===== src/rtl/ov5640_cfg_seq.sv =====
// OV5640 register-table sequencer: walks a synchronous ROM of {reg_addr, data}
// entries and turns each one into a 4-byte I2C write through the I2C master.
module ov5640_cfg_seq #(
  parameter logic [7:0]  DEV_ADDR  = 8'h78,
  parameter logic [9:0]  REG_NUM   = 10'd256,
  parameter logic [23:0] PWR_DLY   = 24'd1_000_000,
  parameter logic [16:0] MS_CYC    = 17'd100_000,
  parameter logic [3:0]  RETRY_MAX = 4'd3,
  parameter logic [19:0] ACK_TMO   = 20'd500_000
) (
  input  logic        clk_i,
  input  logic        rstn_i,
  input  logic        cfg_start_i,
  output logic [9:0]  tab_addr_o,
  input  logic [23:0] tab_data_i,
  output logic [31:0] iic_wr_data_o,
  output logic [7:0]  iic_wr_cnt_o,
  output logic [7:0]  iic_rd_cnt_o,
  output logic        iic_mode_o,
  output logic        iic_req_o,
  input  logic        iic_busy_i,
  input  logic        iic_bus_error_i,
  output logic        cfg_done_o,
  output logic        cfg_error_o,
  output logic [9:0]  cfg_idx_o
);

  localparam logic [3:0] ST_PWR_WAIT = 4'd0;
  localparam logic [3:0] ST_FETCH    = 4'd1;
  localparam logic [3:0] ST_LOAD     = 4'd2;
  localparam logic [3:0] ST_REQ      = 4'd3;
  localparam logic [3:0] ST_BUSY     = 4'd4;
  localparam logic [3:0] ST_ERR_WAIT = 4'd5;
  localparam logic [3:0] ST_DELAY    = 4'd6;
  localparam logic [3:0] ST_NEXT     = 4'd7;
  localparam logic [3:0] ST_DONE     = 4'd8;
  localparam logic [3:0] ST_FAIL     = 4'd9;

  logic [3:0]  state;
  logic [9:0]  idx;
  logic [23:0] pwr_cnt;
  logic [24:0] dly_cnt;
  logic [19:0] tmo_cnt;
  logic [3:0]  retry;
  logic        err_flag;
  logic [31:0] wr_data;
  logic        busy_meta, busy_s;
  logic        err_meta, err_s;

  // busy/bus_error come from the master's SCL-divided domain
  always_ff @(posedge clk_i or negedge rstn_i) begin
    if (!rstn_i) begin
      busy_meta <= 1'b0;
      busy_s    <= 1'b0;
      err_meta  <= 1'b0;
      err_s     <= 1'b0;
    end else begin
      busy_meta <= iic_busy_i;
      busy_s    <= busy_meta;
      err_meta  <= iic_bus_error_i;
      err_s     <= err_meta;
    end
  end

  always_ff @(posedge clk_i or negedge rstn_i) begin
    if (!rstn_i) begin
      state    <= ST_PWR_WAIT;
      idx      <= '0;
      pwr_cnt  <= '0;
      dly_cnt  <= '0;
      tmo_cnt  <= '0;
      retry    <= '0;
      err_flag <= 1'b0;
      wr_data  <= '0;
    end else begin
      case (state)
        ST_PWR_WAIT: begin
          if ({1'b0, pwr_cnt} + 25'd1 >= {1'b0, PWR_DLY}) begin
            idx   <= '0;
            state <= ST_FETCH;
          end else begin
            pwr_cnt <= pwr_cnt + 24'd1;
          end
        end
        ST_FETCH: state <= ST_LOAD;
        ST_LOAD: begin
          if (tab_data_i[23:8] == 16'hFFFF) begin
            if (tab_data_i[7:0] == 8'd0) begin
              state <= ST_NEXT;
            end else begin
              dly_cnt <= {17'd0, tab_data_i[7:0]} * {8'd0, MS_CYC};
              state   <= ST_DELAY;
            end
          end else begin
            wr_data <= {tab_data_i[7:0], tab_data_i[15:8], tab_data_i[23:16], DEV_ADDR};
            tmo_cnt <= '0;
            state   <= ST_REQ;
          end
        end
        ST_REQ: begin
          if (busy_s) begin
            err_flag <= 1'b0;
            state    <= ST_BUSY;
          end else if ({1'b0, tmo_cnt} + 21'd1 >= {1'b0, ACK_TMO}) begin
            state <= ST_ERR_WAIT;
          end else begin
            tmo_cnt <= tmo_cnt + 20'd1;
          end
        end
        ST_BUSY: begin
          if (err_s) err_flag <= 1'b1;
          if (!busy_s) state <= (err_flag || err_s) ? ST_ERR_WAIT : ST_NEXT;
        end
        // Retry only once the master has fully released busy and its error flag
        ST_ERR_WAIT: begin
          if (!busy_s && !err_s) begin
            if (retry < RETRY_MAX) begin
              retry   <= retry + 4'd1;
              tmo_cnt <= '0;
              state   <= ST_REQ;
            end else begin
              state <= ST_FAIL;
            end
          end
        end
        ST_DELAY: begin
          if (dly_cnt == '0) state <= ST_NEXT;
          else dly_cnt <= dly_cnt - 25'd1;
        end
        ST_NEXT: begin
          retry <= '0;
          if (idx == REG_NUM - 10'd1) begin
            state <= ST_DONE;
          end else begin
            idx   <= idx + 10'd1;
            state <= ST_FETCH;
          end
        end
        ST_DONE: begin
          if (cfg_start_i) begin
            idx   <= '0;
            state <= ST_FETCH;
          end
        end
        ST_FAIL: begin
          if (cfg_start_i) begin
            idx   <= '0;
            retry <= '0;
            state <= ST_FETCH;
          end
        end
        default: state <= ST_PWR_WAIT;
      endcase
    end
  end

  // Request and status are decoded from state so an async reset drops them at once
  assign iic_req_o     = (state == ST_REQ);
  assign cfg_done_o    = (state == ST_DONE);
  assign cfg_error_o   = (state == ST_FAIL);
  assign tab_addr_o    = idx;
  assign cfg_idx_o     = idx;
  assign iic_wr_data_o = wr_data;
  assign iic_wr_cnt_o  = 8'd4;
  assign iic_rd_cnt_o  = 8'd0;
  assign iic_mode_o    = 1'b0;

endmodule


===== config.mk =====
export PLATFORM = asap7
export DESIGN_NAME = ov5640_cfg_seq
export DESIGN_NICKNAME = d
export VERILOG_FILES = /design/src/rtl/ov5640_cfg_seq.sv
export SDC_FILE = /design/constraint.sdc
export NUM_CORES = 1
export LEC_CHECK = 0
export BUFFER_PORTS_ARGS = -buffer_cell BUFx2_ASAP7_75t_R
export CAP_MARGIN = 30
export CORE_UTILIZATION = 45
export CORNER = BC
export CTS_CLUSTER_DIAMETER = 10
export DETAILED_ROUTE_END_ITERATION = 6
export PLACE_DENSITY_LB_ADDON = 0.3
export SETUP_SLACK_MARGIN = 15.0
export SKIP_CTS_REPAIR_TIMING = 1
export SYNTH_ARGS = -nofsm -noshare
export SYNTH_HDL_FRONTEND = slang
export SYNTH_SLANG_ARGS = --single-unit

===== constraint.sdc =====
# times in ps, capacitances in fF
create_clock -name clk_i -period 379 [get_ports clk_i]
set_input_delay 18.95 -clock clk_i [delete_from_list [all_inputs] [get_ports clk_i]]
set_output_delay 18.95 -clock clk_i [all_outputs]
set_load 3 [all_outputs]

[After elaboration in Yosys (flattened, before gate mapping)]
Index checks and enable logic that the tools add are counted.
Storage, ports and cells
  flip-flop bits (word level): 120
  input bits: 29
  output and inout port bits: 72
  word-level logic and storage cells: 108
Operators by class
  $add $sub $neg: 7
  multipliers: 1
  $lt $le $gt $ge: 3
  equal/unequal tests: 28
  muxes and demuxes: 34
  bitwise gates (word level): 2
  reduce and logical (&&, ||, !) cells: 21
Operators by type and width (number)
  $mux W20: 5
  $mux W25: 3
  $pmux W20 S3: 1
  $mux W4: 13
  $pmux W25 S2: 1
  $pmux W4 S9: 1
  $mux W10: 3
  $pmux W10 S3: 1
  $ne A2 B2 Y1 const B: 14
  $add A24 B1 Y25 const B: 1
  $ge A25 B20 Y1 const B: 1
  $logic_not A25 Y1: 1
  $sub A25 B1 Y25 const B: 1
  $add A24 B1 Y24 const B: 1
  $add A20 B1 Y21 const B: 1
  $ge A21 B19 Y1 const B: 1
  $add A20 B1 Y20 const B: 1
  $mul A8 B12 Y20 const B: 1
  $eq A16 B16 Y1 const B: 1
  $eq A4 B3 Y1 const B: 4
  $pmux W4 S3: 1
  $reduce_and A4 Y1: 3
  $reduce_and A6 Y1: 2
  $add A10 B1 Y10 const B: 1
  other kinds (22): 33

[Logic depth before layout (Yosys ltp)]
Gate-level depths: netlist of the first run.
  depth in word-level cells: 5
  depth in mapped cells: 15
  gate-level depth less buffers: 14

[Worst setup path before layout of the first run]
Ideal clock, no wire load.
  kind: input-to-reg
  from: input tab_data_i[4]
  to: register dly_cnt[18]
  library setup time: 15.0 ps
  arrival: 370.1 ps
  required time: 364.0 ps
  setup slack: -6.1 ps
  stages on the path: 14
  buffers on the path: 1
  cells stage by stage: BUFx2 -> INVx2 -> FAx1 -> INVx1 -> FAx1 -> FAx1 -> INVx1 -> FAx1 -> OR3x1 -> AND2x2 -> OR4x1 -> AND2x2 -> XNOR2x2 -> OAI21x1
On the way
  longest elaborated chain between the ends: 4
  elaborated cells between the ends (all ways): 7
  classes of those cells: mul: 1; eq/ne: 1; mux: 3; reduce/logical: 2
Ends and longest elaborated chain
  from (decl): RTL line 15  | input logic [23:0] tab_data_i,
  $mul A8 B12 Y20: RTL line 91  | dly_cnt <= {17'd0, tab_data_i[7:0]} * {8'd0, MS_CYC};
  $mux W25: RTL line 88  | if (tab_data_i[7:0] == 8'd0) begin
  $mux W25: RTL line 87  | if (tab_data_i[23:8] == 16'hFFFF) begin
  $pmux W25 S2: RTL line 76  | case (state)
  to (signal assigned): RTL line 91
  to (signal assigned): RTL line 128  | else dly_cnt <= dly_cnt - 25'd1;
  to (decl): RTL line 42  | logic [24:0] dly_cnt;
Parallel ways exist; a longest one is shown, timed or not. The select of a mux whose other input is x is not followed.
A chain may end at the register's enable or synchronous reset.

[Worst setup path in the final report of the first run]
Ends and elaborated chain as after synthesis.

==> impl_summary.txt, run 1 <==
----------------------------------------------------
[Status]
  Result of the run ... completed

[Pwr]
  Logic pwr share ... 53.2%
  Power density normalized to cell area ... 17,600 nW/um2
  Net switching power of the design ... 1050 uW
  Maximum vdd ir drop ... 8710 uV
  Internal Pwr Total ... 1530 uW
  Standby leakage power ... 0.0789 uW
  Clock group share of total power ... 20.3%
  Proportion of total power due to net switching ... 40.7%
  Total Power Consumption ... 2580 uW
  Portion of total power attributed to sequential cells ... 26.5%

[Global route]
  Final global-route overflow total ... 0
  Global-route wire length before repair ... 3780 um
  Maximum number of pins on one net before global-route repair ... 69
  Via count of the first global-routing pass ... 8,115
  Global-route total usage across every layer ... 8.12%

[Routing]
  Count of TritonRoute iterations in the first routing pass ... 3
  Average vias per placed instance ... 6.97
  DRC marker count from the first detailed-route iteration ... 345
  Number of DRC violations after detailed routing ... 0
  Routed wire per std cell ... 1.80 um
  Detailed-route via count ... 9,328
  Number of antenna-violating nets in the routed design ... 0
  Wirelength, routed ... 2410 um

[Setup path]
  Cell breakdown of the critical path ... BUFx2 > BUFx2 > INVx5 > FAx1 > INVx1 > FAx1 > FAx1 > INVx1 > FAx1 > OR3x1 > AND2x2 > OR4x1 > AND2x2 > XNOR2x2 > OAI21x1
  Worst-case reg-to-reg path depth ... 9
  Kind of start point of the critical path ... input port
  Slowest stage cell, crit path ... FAx1_ASAP7_75t_R
  Worst r2r src ... state[2]
  Type of the setup path with the least slack ... input port to register
  Data arrival at the endpoint of the critical path ... 370 ps
  Startpoint of the worst setup timing path ... tab_data_i[4]
  Most common cell on crit path ... FAx1_ASAP7_75t_R
  Endpoint of the lowest-slack register-to-register path ... tmo_cnt[9]
  CP endpoint ... dly_cnt[18]
  Worst Path Max Fanout ... 5
  Required time of the critical path ... 422 ps
  Minimum setup slack among reg-to-reg paths ... 63 ps
  Kind of end point of the critical path ... register
  CP peak stage delay ... 60 ps

[Synth]
  Yosys warning total ... 1
  Number of distinct library cells after synthesis ... 49
  Library cell with the highest instance count after synthesis ... INVx1_ASAP7_75t_R
  Post-Synthesis Mean Instance Area ... 0.131 um2
  Register area share after synthesis ... 35.4%
  Cell types occupying the most area after synthesis ... DFFASRHQNx1_ASAP7_75t_R 35%, AO21x1_ASAP7_75t_R 8.0%, XNOR2x2_ASAP7_75t_R 6.3%
  Post-synth top flop ... DFFASRHQNx1_ASAP7_75t_R
  Yosys top cell area share ... 35.4%
  Cell area after synthesis ... 125 um2
  Library cell occupying the most area in the post-synthesis netlist ... DFFASRHQNx1_ASAP7_75t_R
  Ranking of synthesized cells by instance count ... 120 x INVx1_ASAP7_75t_R, 117 x DFFASRHQNx1_ASAP7_75t_R, 115 x AO21x1_ASAP7_75t_R
  Async set or reset register ratio after synthesis ... 100%
  Flops & latches, synth ... 117
  Number of instances in the synthesized netlist ... 955

[STA]
  Achievable frequency ... 3050 MHz
  Setup violators final ... 0
  Number of hold violations in the final report ... 0
  RSZ-0062 raised after global routing ... no
  Final period utilization ... 86.5%
  Transition at the pin with the smallest max-transition slack ... 131 ps
  Max Slew Vio Count ... 0
  TNS Setup ... 0 ps
  Min Tclk post-route ... 328 ps
  Worst-case clock skew ... 6.29 ps
  Max-Slew Margin vs Limit ... 59.0%
  Hold Slack ... 2.75 ps

[Cells and area]
  Post-layout nets ... 1,244
  Fraction of final layout cells with drive strength greater than 1 ... 33.5%
  Area delta synth->final ... 17.3%
  Final instance count without filler cells ... 1,339
  Final antenna diode count ... 0

[Placed design]
  DPL Wire Length ... 1740 um
  Port buffer count ... 79
  Final weighted congestion of routability-driven global placement ... 0.583
  Cell count after placement ... 1,238

[Clock tree]
  Number of H-tree branching levels ... 4
  Root Buffer Master ... BUFx4_ASAP7_75t_R
  Clock net sink count ... 117
  CTS tree ... built
  TritonCTS Buffers ... 17
  Number of buffers on the longest clock path ... 2
  Clock-pin transition on the worst setup and hold timing paths ... 11 ps
  Worst-skew pair later-pin latency ... 64 ps

[Die]
  Die Footprint ... 349 um2
  Horiz. Die Dim ... 18.7 um
  Floorplan core area ... 274 um2
  Placement row count ... 61
  Number of top-level design ports ... 101
  Y dimension of the die ... 18.7 um
  Starting Density ... 45.8%

[Job]
  Number of violations of the max-capacitance limit ... 0

[Worst hold path]
  Classification of the worst-slack hold path ... input port to async pin

----------------------------------------------------
[stage by stage]
step / cell area (um2) / setup WS, ps / utilization (%)
6_report: 147 / 51.2 / 53.7
3_5_place_dp: 137 / 4.74 / 50.0
4_1_cts: 142 / 62.7 / 51.8
2_1_floorplan: 131 / 15.2 / -
3_3_place_gp: 137 / 11.1 / 50.0
5_1_grt: 147 / 32.8 / 53.7
[how the worst min path moves through the flow]
| stage | end | slack (ps) | from | cells past startpoint |
|---|---|---|---|---|
| final | pwr_cnt[6] | 3 | rstn_i | 5 |
| after global routing | iic_wr_data_o[31] | 2 | tab_data_i[7] | 3 |
| after CTS | busy_meta | -45 | iic_busy_i | 1 |
| after global placement | busy_meta | 20 | iic_busy_i | 1 |
| after floorplan | busy_meta | 2 | rstn_i | 0 |
| after detailed placement | busy_meta | 20 | iic_busy_i | 1 |
[layout by cell type, fill, tap and decap left out, types with 4 or more instances in the layout]
cell type,count
BUFx2_ASAP7_75t_R,150
INVx1_ASAP7_75t_R,118
TIEHIx1_ASAP7_75t_R,118
DFFASRHQNx1_ASAP7_75t_R,117
AO21x1_ASAP7_75t_R,115
NOR2x1_ASAP7_75t_R,59
AND3x1_ASAP7_75t_R,49
XNOR2x2_ASAP7_75t_R,49
OA21x2_ASAP7_75t_R,43
NAND2x1_ASAP7_75t_R,32
AND2x2_ASAP7_75t_R,32
OR3x1_ASAP7_75t_R,28
BUFx3_ASAP7_75t_R,21
XOR2x2_ASAP7_75t_R,20
AND4x1_ASAP7_75t_R,20
OAI21x1_ASAP7_75t_R,20
TIELOx1_ASAP7_75t_R,20
OR2x2_ASAP7_75t_R,18
OR4x1_ASAP7_75t_R,17
AND5x1_ASAP7_75t_R,16
BUFx10_ASAP7_75t_R,16
AO32x1_ASAP7_75t_R,14
OA211x2_ASAP7_75t_R,11
FAx1_ASAP7_75t_R,11
AOI21x1_ASAP7_75t_R,10
AO221x1_ASAP7_75t_R,8
OR5x1_ASAP7_75t_R,7
AO22x1_ASAP7_75t_R,7
OAI22x1_ASAP7_75t_R,6
MAJx2_ASAP7_75t_R,5
AOI22x1_ASAP7_75t_R,5
NOR3x1_ASAP7_75t_R,5
INVx5_ASAP7_75t_R,4
AOI211x1_ASAP7_75t_R,4
OR3x2_ASAP7_75t_R,4
INVx3_ASAP7_75t_R,4
BUFx6f_ASAP7_75t_R,4
[state kept, by name, summed over array words and instances (netlist names), 4 cells and up]
register / cells
cfg_idx_o: 10
dly_cnt: 25
iic_wr_data_o: 25
pwr_cnt: 24
retry: 4
state: 4
tmo_cnt: 20
[per-layer routing]
metal  vias up  wire length [um]  part of all wire [%]  GRT usage (%)
M7           -                 0                     0              0
M6           0                 0                     0              0
M5           0                73                   3.0           2.26
M4          86               202                   8.4           2.08
M3         507              1220                    50           16.4
M2        5133               916                    38           19.1
M1        3602                 -                     -              -
[worst max-delay path: cells and delay by family]
family                     cells  cell delay, ps
AOI/OAI and AO/OA              1               9
adders and majority gates      4             164
and+or+nand+nor                4              85
buffers and inverters          5              74
xor gates and xnor gates       1              19
[cells by family (layout without fill, tap and decap cells)]
family,count (synthesis),after routing,synth area share (%)
flip-flops,117,117,35.4
AND/OR/NAND/NOR,296,296,22.3
adder cells (fa/ha/maj),16,16,2.32
XOR/XNOR,69,69,8.83
other,2,138,0.0698
buffers and inverters,200,326,9.07
AO/OA/AOI/OAI,255,255,22.0
[power by group through the flow]
stage | combinational (uW) | sequential, uW | clock, uW
final | 1370 | 686 | 524
after global routing | 1430 | 695 | 546
after CTS | 1310 | 685 | 530
after detailed placement | 1310 | 692 | 0
after global placement | 1300 | 690 | 0
after floorplan | 1160 | 674 | 0
[area by class of cell]
class	instances	area, um2
clock buffer	22	4.10
clock inverter	10	0.860
fill	1440	127
inverter	121	5.38
multi-input combinational	636	69.5
sequential	117	44.4
tap	122	3.56
tie	138	6.04
timing repair buffer	173	13.2
Note: power is estimated with default switching activity, not from simulation.
==> run 2, diff against run 1 <==
Settings changed: CORE_UTILIZATION 45 to 25.
==> run 2 against run 1 <==
  * Non-clock buffer count fell by 2
  * Global-route usage fell by 2.7 points
  * Maximum frequency rose by 2.8%
  * Worst setup slack improved by 9.0 ps
  * Design area rose by 2.7%
  * Clock skew fell by 0.81 ps
  * Utilization fell by 23 points
  * Sequential power barely moved
==> impl_summary.txt, run 2 (synthesis gave the netlist of run 1 again) <==
----------------------------------------------------
[Clock tree]
  Clock net sink count ... 117
  TritonCTS Buffers ... 17
  Worst-skew pair later-pin latency ... 61 ps
  CTS tree ... built
  Number of H-tree branching levels ... 4
  Clock-pin transition on the worst setup and hold timing paths ... 10 ps
  Root Buffer Master ... BUFx8_ASAP7_75t_R
  Number of buffers on the longest clock path ... 2

[Die]
  Starting Density ... 25.3%
  Die Footprint ... 595 um2
  Horiz. Die Dim ... 24.4 um
  Floorplan core area ... 495 um2
  Y dimension of the die ... 24.4 um
  Placement row count ... 82
  Number of top-level design ports ... 101

[Setup path]
  Slowest stage cell, crit path ... FAx1_ASAP7_75t_R
  Type of the setup path with the least slack ... input port to register
  Kind of start point of the critical path ... input port
  Worst Path Max Fanout ... 5
  Required time of the critical path ... 419 ps
  Buf+Inv Stages, Crit Path ... 4
  Worst r2r src ... dly_cnt[3]
  Endpoint of the lowest-slack register-to-register path ... dly_cnt[22]
  CP top delay family ... adder cells
  Most common cell on crit path ... FAx1_ASAP7_75t_R
  Cell breakdown of the critical path ... BUFx2 > INVx5 > FAx1 > INVx1 > FAx1 > FAx1 > INVx1 > FAx1 > OR3x1 > AND2x2 > OR4x1 > AND2x2 > XNOR2x2 > OAI21x1
  Minimum setup slack among reg-to-reg paths ... 64 ps
  Number of stages on the worst setup path ... 14
  Worst-case reg-to-reg path depth ... 9
  Kind of end point of the critical path ... register
  Data arrival at the endpoint of the critical path ... 359 ps
  CP peak stage delay ... 61 ps

[Global route]
  Via count of the first global-routing pass ... 8,250
  Global-route total usage across every layer ... 5.44%
  Maximum number of pins on one net before global-route repair ... 54
  Global-route wire length before repair ... 4200 um
  Final global-route overflow total ... 0

[Routing]
  Wirelength, routed ... 2690 um
  Detailed-route via count ... 9,452
  Number of antenna-violating nets in the routed design ... 0
  Number of DRC violations after detailed routing ... 0
  Count of TritonRoute iterations in the first routing pass ... 4
  DRC marker count from the first detailed-route iteration ... 187
  Routed wire per std cell ... 1.95 um
  Average vias per placed instance ... 6.85

[Worst hold path]
  Worst hold path depth ... 3
  Worst min-delay path startpoint ... tab_data_i[2]
  End of the worst hold path ... iic_wr_data_o[26]
  Classification of the worst-slack hold path ... input port to register

[Cells and area]
  Leading cell type in the layout, fill and taps excluded ... BUFx2_ASAP7_75t_R
  Final antenna diode count ... 0
  Post-layout nets ... 1,242
  Fraction of final layout cells with drive strength greater than 1 ... 33.4%
  Leading cell types in the layout, fill and taps excluded ... 143 x BUFx2_ASAP7_75t_R, 118 x INVx1_ASAP7_75t_R, 118 x TIEHIx1_ASAP7_75t_R
  Final instance count without filler cells ... 1,379
  Area delta synth->final ... 20.5%
  Fin area ... 151 um2

[Pwr]
  Internal Pwr Total ... 1690 uW
  Standby leakage power ... 0.0813 uW
  Net switching power of the design ... 1130 uW
  Maximum vdd ir drop ... 5390 uV
  Proportion of total power due to net switching ... 40.0%
  Clock group share of total power ... 26.4%
  Power density normalized to cell area ... 18,600 nW/um2
  Logic pwr share ... 49.2%
  Portion of total power attributed to sequential cells ... 24.4%

[STA]
  Final period utilization ... 84.1%
  Min Tclk post-route ... 319 ps
  RSZ-0062 raised after global routing ... no
  Number of hold violations in the final report ... 0
  Worst-case clock skew ... 5.48 ps
  TNS Setup ... 0 ps
  Transition at the pin with the smallest max-transition slack ... 160 ps
  Setup violators final ... 0
  Achievable frequency ... 3140 MHz
  Max Slew Vio Count ... 0
  Max-Slew Margin vs Limit ... 50.1%

[Placed design]
  Port buffer count ... 79
  DP Area ... 138 um2
  Final weighted congestion of routability-driven global placement ... 0.537
  DPL Wire Length ... 1930 um
  Cell count after placement ... 1,282

[Status]
  Result of the run ... completed

[Job]
  Number of violations of the max-capacitance limit ... 0

----------------------------------------------------
run 2: worst max path at each step:
stage,startpoint,end,slack (ps)
2_1_floorplan,tab_data_i[4],dly_cnt[18],15
3_3_place_gp,tab_data_i[4],dly_cnt[18],10
3_5_place_dp,tab_data_i[4],dly_cnt[18],5
4_1_cts,tab_data_i[4],dly_cnt[18],62
5_1_grt,tab_data_i[4],dly_cnt[18],46
6_report,tab_data_i[4],dly_cnt[18],60
run 2: layout make-up:
class	count	area, um2
Clock buffer	19	5.77
Clock inverter	13	2.19
Fill cell	2252	344
Inverter	121	5.38
Multi-Input combinational cell	636	69.5
Sequential cell	117	44.4
Tap cell	164	4.78
Tie cell	138	6.04
Timing Repair Buffer	171	13.0
run 2: worst register-to-register path: cells and delay by family, from the launching register on:
kind	cells	stage delay, ps
and+or+nand+nor	7	221
DFF	1	54
AOI/OAI and AO/OA	2	24
run 2: power by group through the flow:
stage / clock network (uW) / registers [uW] / logic (uW)
floorplan: 0 / 674 / 1160
global placement: 0 / 692 / 1320
detailed placement: 0 / 691 / 1330
CTS: 753 / 685 / 1330
global route: 772 / 695 / 1450
finish: 743 / 685 / 1390
run 2: metrics by stage:
stage / hold WS (ps) / utilization (%) / setup WS, ps / power [uW]
after floorplan: 2.05 / - / 15.2 / 1830
after global placement: 20.6 / 27.9 / 9.97 / 2020
after detailed placement: 20.6 / 27.9 / 5.16 / 2020
after CTS: -44.4 / 29.6 / 62.2 / 2770
after global routing: 0.256 / 30.5 / 46.5 / 2920
final: 2.02 / 30.5 / 60.2 / 2810
run 2: layer usage:
layer | track usage [%] | vias up | wire, um
M4 | 2.06 | 73 | 214
M2 | 13.3 | 5376 | 1150
M3 | 10.2 | 405 | 1270
M6 | 0 | 0 | 0
M1 | - | 3598 | -
M5 | 1.13 | 0 | 58
M7 | 0 | - | 0
==> run 3, diff against run 2 <==
Clock period 379 ps to 260 ps, I/O delays scaled along.
==> run 3 against run 2 <==
  * The flow now finishes with violations (negative setup slack)
  * Global-route usage increased by 0.34 points
  * Cell count increased by 15%
  * Non-clock buffer count increased by 202
  * Largest cell class unchanged
==> impl_summary.txt, run 3 (synthesis gave the netlist of run 1 again) <==
----------------------------------------------------
[Routing]
  Wirelength, routed ... 2920 um
  Routed wire per std cell ... 1.84 um
  Number of DRC violations after detailed routing ... 0
  Detailed-route via count ... 10,300
  Total length of routed M3 wires ... 1430 um
  M4 wire len ... 217 um
  Count of TritonRoute iterations in the first routing pass ... 4
  Number of antenna-violating nets in the routed design ... 0
  Wl on M2 ... 1200 um
  Average vias per placed instance ... 6.47
  DRC marker count from the first detailed-route iteration ... 198

[Pwr]
  Standby leakage power ... 0.105 uW
  Maximum vdd ir drop ... 7120 uV
  Total Power Consumption ... 4580 uW
  Power density normalized to cell area ... 26,700 nW/um2

[Setup path]
  Type of the setup path with the least slack ... input port to register
  Kind of end point of the critical path ... register
  Kind of start point of the critical path ... input port
  Slowest stage cell, crit path ... FAx1_ASAP7_75t_R
  Worst Path Max Fanout ... 4
  CP peak stage delay ... 52 ps
  Data arrival at the endpoint of the critical path ... 331 ps
  Cell breakdown of the critical path ... BUFx12f > INVx8 > FAx1 > INVx1 > FAx1 > FAx1 > INVx1 > FAx1 > OR3x1 > AND2x2 > OR4x1 > AND2x2 > XNOR2x2 > OAI21x1
  Most common cell on crit path ... FAx1_ASAP7_75t_R
  Required time of the critical path ... 301 ps

[STA]
  Final setup slack of the worst path ... -29.7 ps
  Number of hold violations in the final report ... 0
  Min Tclk post-route ... 290 ps
  Transition at the pin with the smallest max-transition slack ... 111 ps
  Worst-case clock skew ... 5.26 ps
  Final period utilization ... 111%
  Max-Slew Margin vs Limit ... 65.3%
  TNS Setup ... -517 ps
  Achievable frequency ... 3450 MHz
  Setup violators final ... 47
  Max Slew Vio Count ... 0
  RSZ-0062 raised after global routing ... yes

[Clock tree]
  Worst-skew pair later-pin latency ... 61 ps
  Clock-pin transition on the worst setup and hold timing paths ... 10 ps
  Number of buffers on the longest clock path ... 2
  CTS tree ... built
  Root Buffer Master ... BUFx8_ASAP7_75t_R
  Number of H-tree branching levels ... 4
  Clock net sink count ... 117
  TritonCTS Buffers ... 17

[Cells and area]
  End-of-flow core utilization ... 34.7%
  Fin area ... 172 um2
  Post-layout nets ... 1,447
  Leading cell type in the layout, fill and taps excluded ... BUFx3_ASAP7_75t_R
  Area delta synth->final ... 37.1%
  Fraction of final layout cells with drive strength greater than 1 ... 44.2%
  Final antenna diode count ... 0
  Leading cell types in the layout, fill and taps excluded ... 205 x BUFx3_ASAP7_75t_R, 141 x BUFx2_ASAP7_75t_R, 118 x TIEHIx1_ASAP7_75t_R

[Die]
  Die Footprint ... 595 um2
  Starting Density ... 25.3%
  Number of top-level design ports ... 101
  Y dimension of the die ... 24.4 um
  Placement row count ... 82
  Horiz. Die Dim ... 24.4 um
  Floorplan core area ... 495 um2

[Global route]
  Global-route wire length before repair ... 4480 um
  Maximum number of pins on one net before global-route repair ... 36
  Final global-route overflow total ... 0
  Global-route total usage across every layer ... 5.77%
  Via count of the first global-routing pass ... 9,172

[Placed design]
  Final weighted congestion of routability-driven global placement ... 0.552
  Port buffer count ... 79
  DP Area ... 154 um2
  DPL Wire Length ... 2130 um

[Job]
  Number of violations of the max-capacitance limit ... 0

[Worst hold path]
  Classification of the worst-slack hold path ... input port to register

[Status]
  Result of the run ... finished, violations left
  Failing checks ... negative setup slack

----------------------------------------------------
run 3: path summary, 6_finish.rpt:
kind	from	endpoint	slack, ps	cells after the start
setup / recovery	tab_data_i[4]	dly_cnt[18]	-30	14
hold / removal	tab_data_i[1]	iic_wr_data_o[25]	2	3
setup reg to reg	tmo_cnt[4]	state[1]	-16	9
hold reg to reg	err_meta	err_s	31	1
max in group asynchronous	rstn_i	dly_cnt[1]	206	5
min in group asynchronous	rstn_i	dly_cnt[6]	7	5
run 3: layout make-up:
cell class / instances / area [um2]
clock inverters: 12 / 1.52
fillers: 2306 / 323
tie cells: 138 / 6.04
clock buffers: 20 / 5.89
inverters: 121 / 5.54
multi-input cells: 639 / 71.1
well taps: 164 / 4.78
flip-flops and latches: 117 / 44.4
repair buffers: 373 / 32.6
run 3: report_power, final:
group	leakage, uW	switching, uW	total (uW)	internal (uW)
Clock	0.00674	384	1060	676
Combinational	0.0856	1220	2580	1360
Sequential	0.0127	131	939	809
run 3: worst max-delay path: cells and delay by family:
kind,cells,cell delay [ps]
compound gates,1,9
xor+xnor,1,19
fa+ha+maj,4,162
buf+inv,4,49
simple gates,4,77
run 3: stage by stage:
stage	worst slack (ps)	instances	hold slack, ps
final	-29.7	1584	1.51
after global routing	-46.2	1584	0.707
after CTS	-38.2	1483	-51.7
after detailed placement	-97.0	1451	14.2
after global placement	-88.8	1451	14.3
after floorplan	-88.2	1091	-3.90
run 3: routing by layer:
metal | track usage (%) | part of all wire (%) | vias up
M5 | 1.20 | 2.2 | 0
M1 | - | - | 4012
M6 | 0 | 0 | 0
M2 | 13.3 | 41 | 5758
M4 | 2.04 | 7.4 | 67
M3 | 11.6 | 49 | 414
M7 | 0 | 0 | -
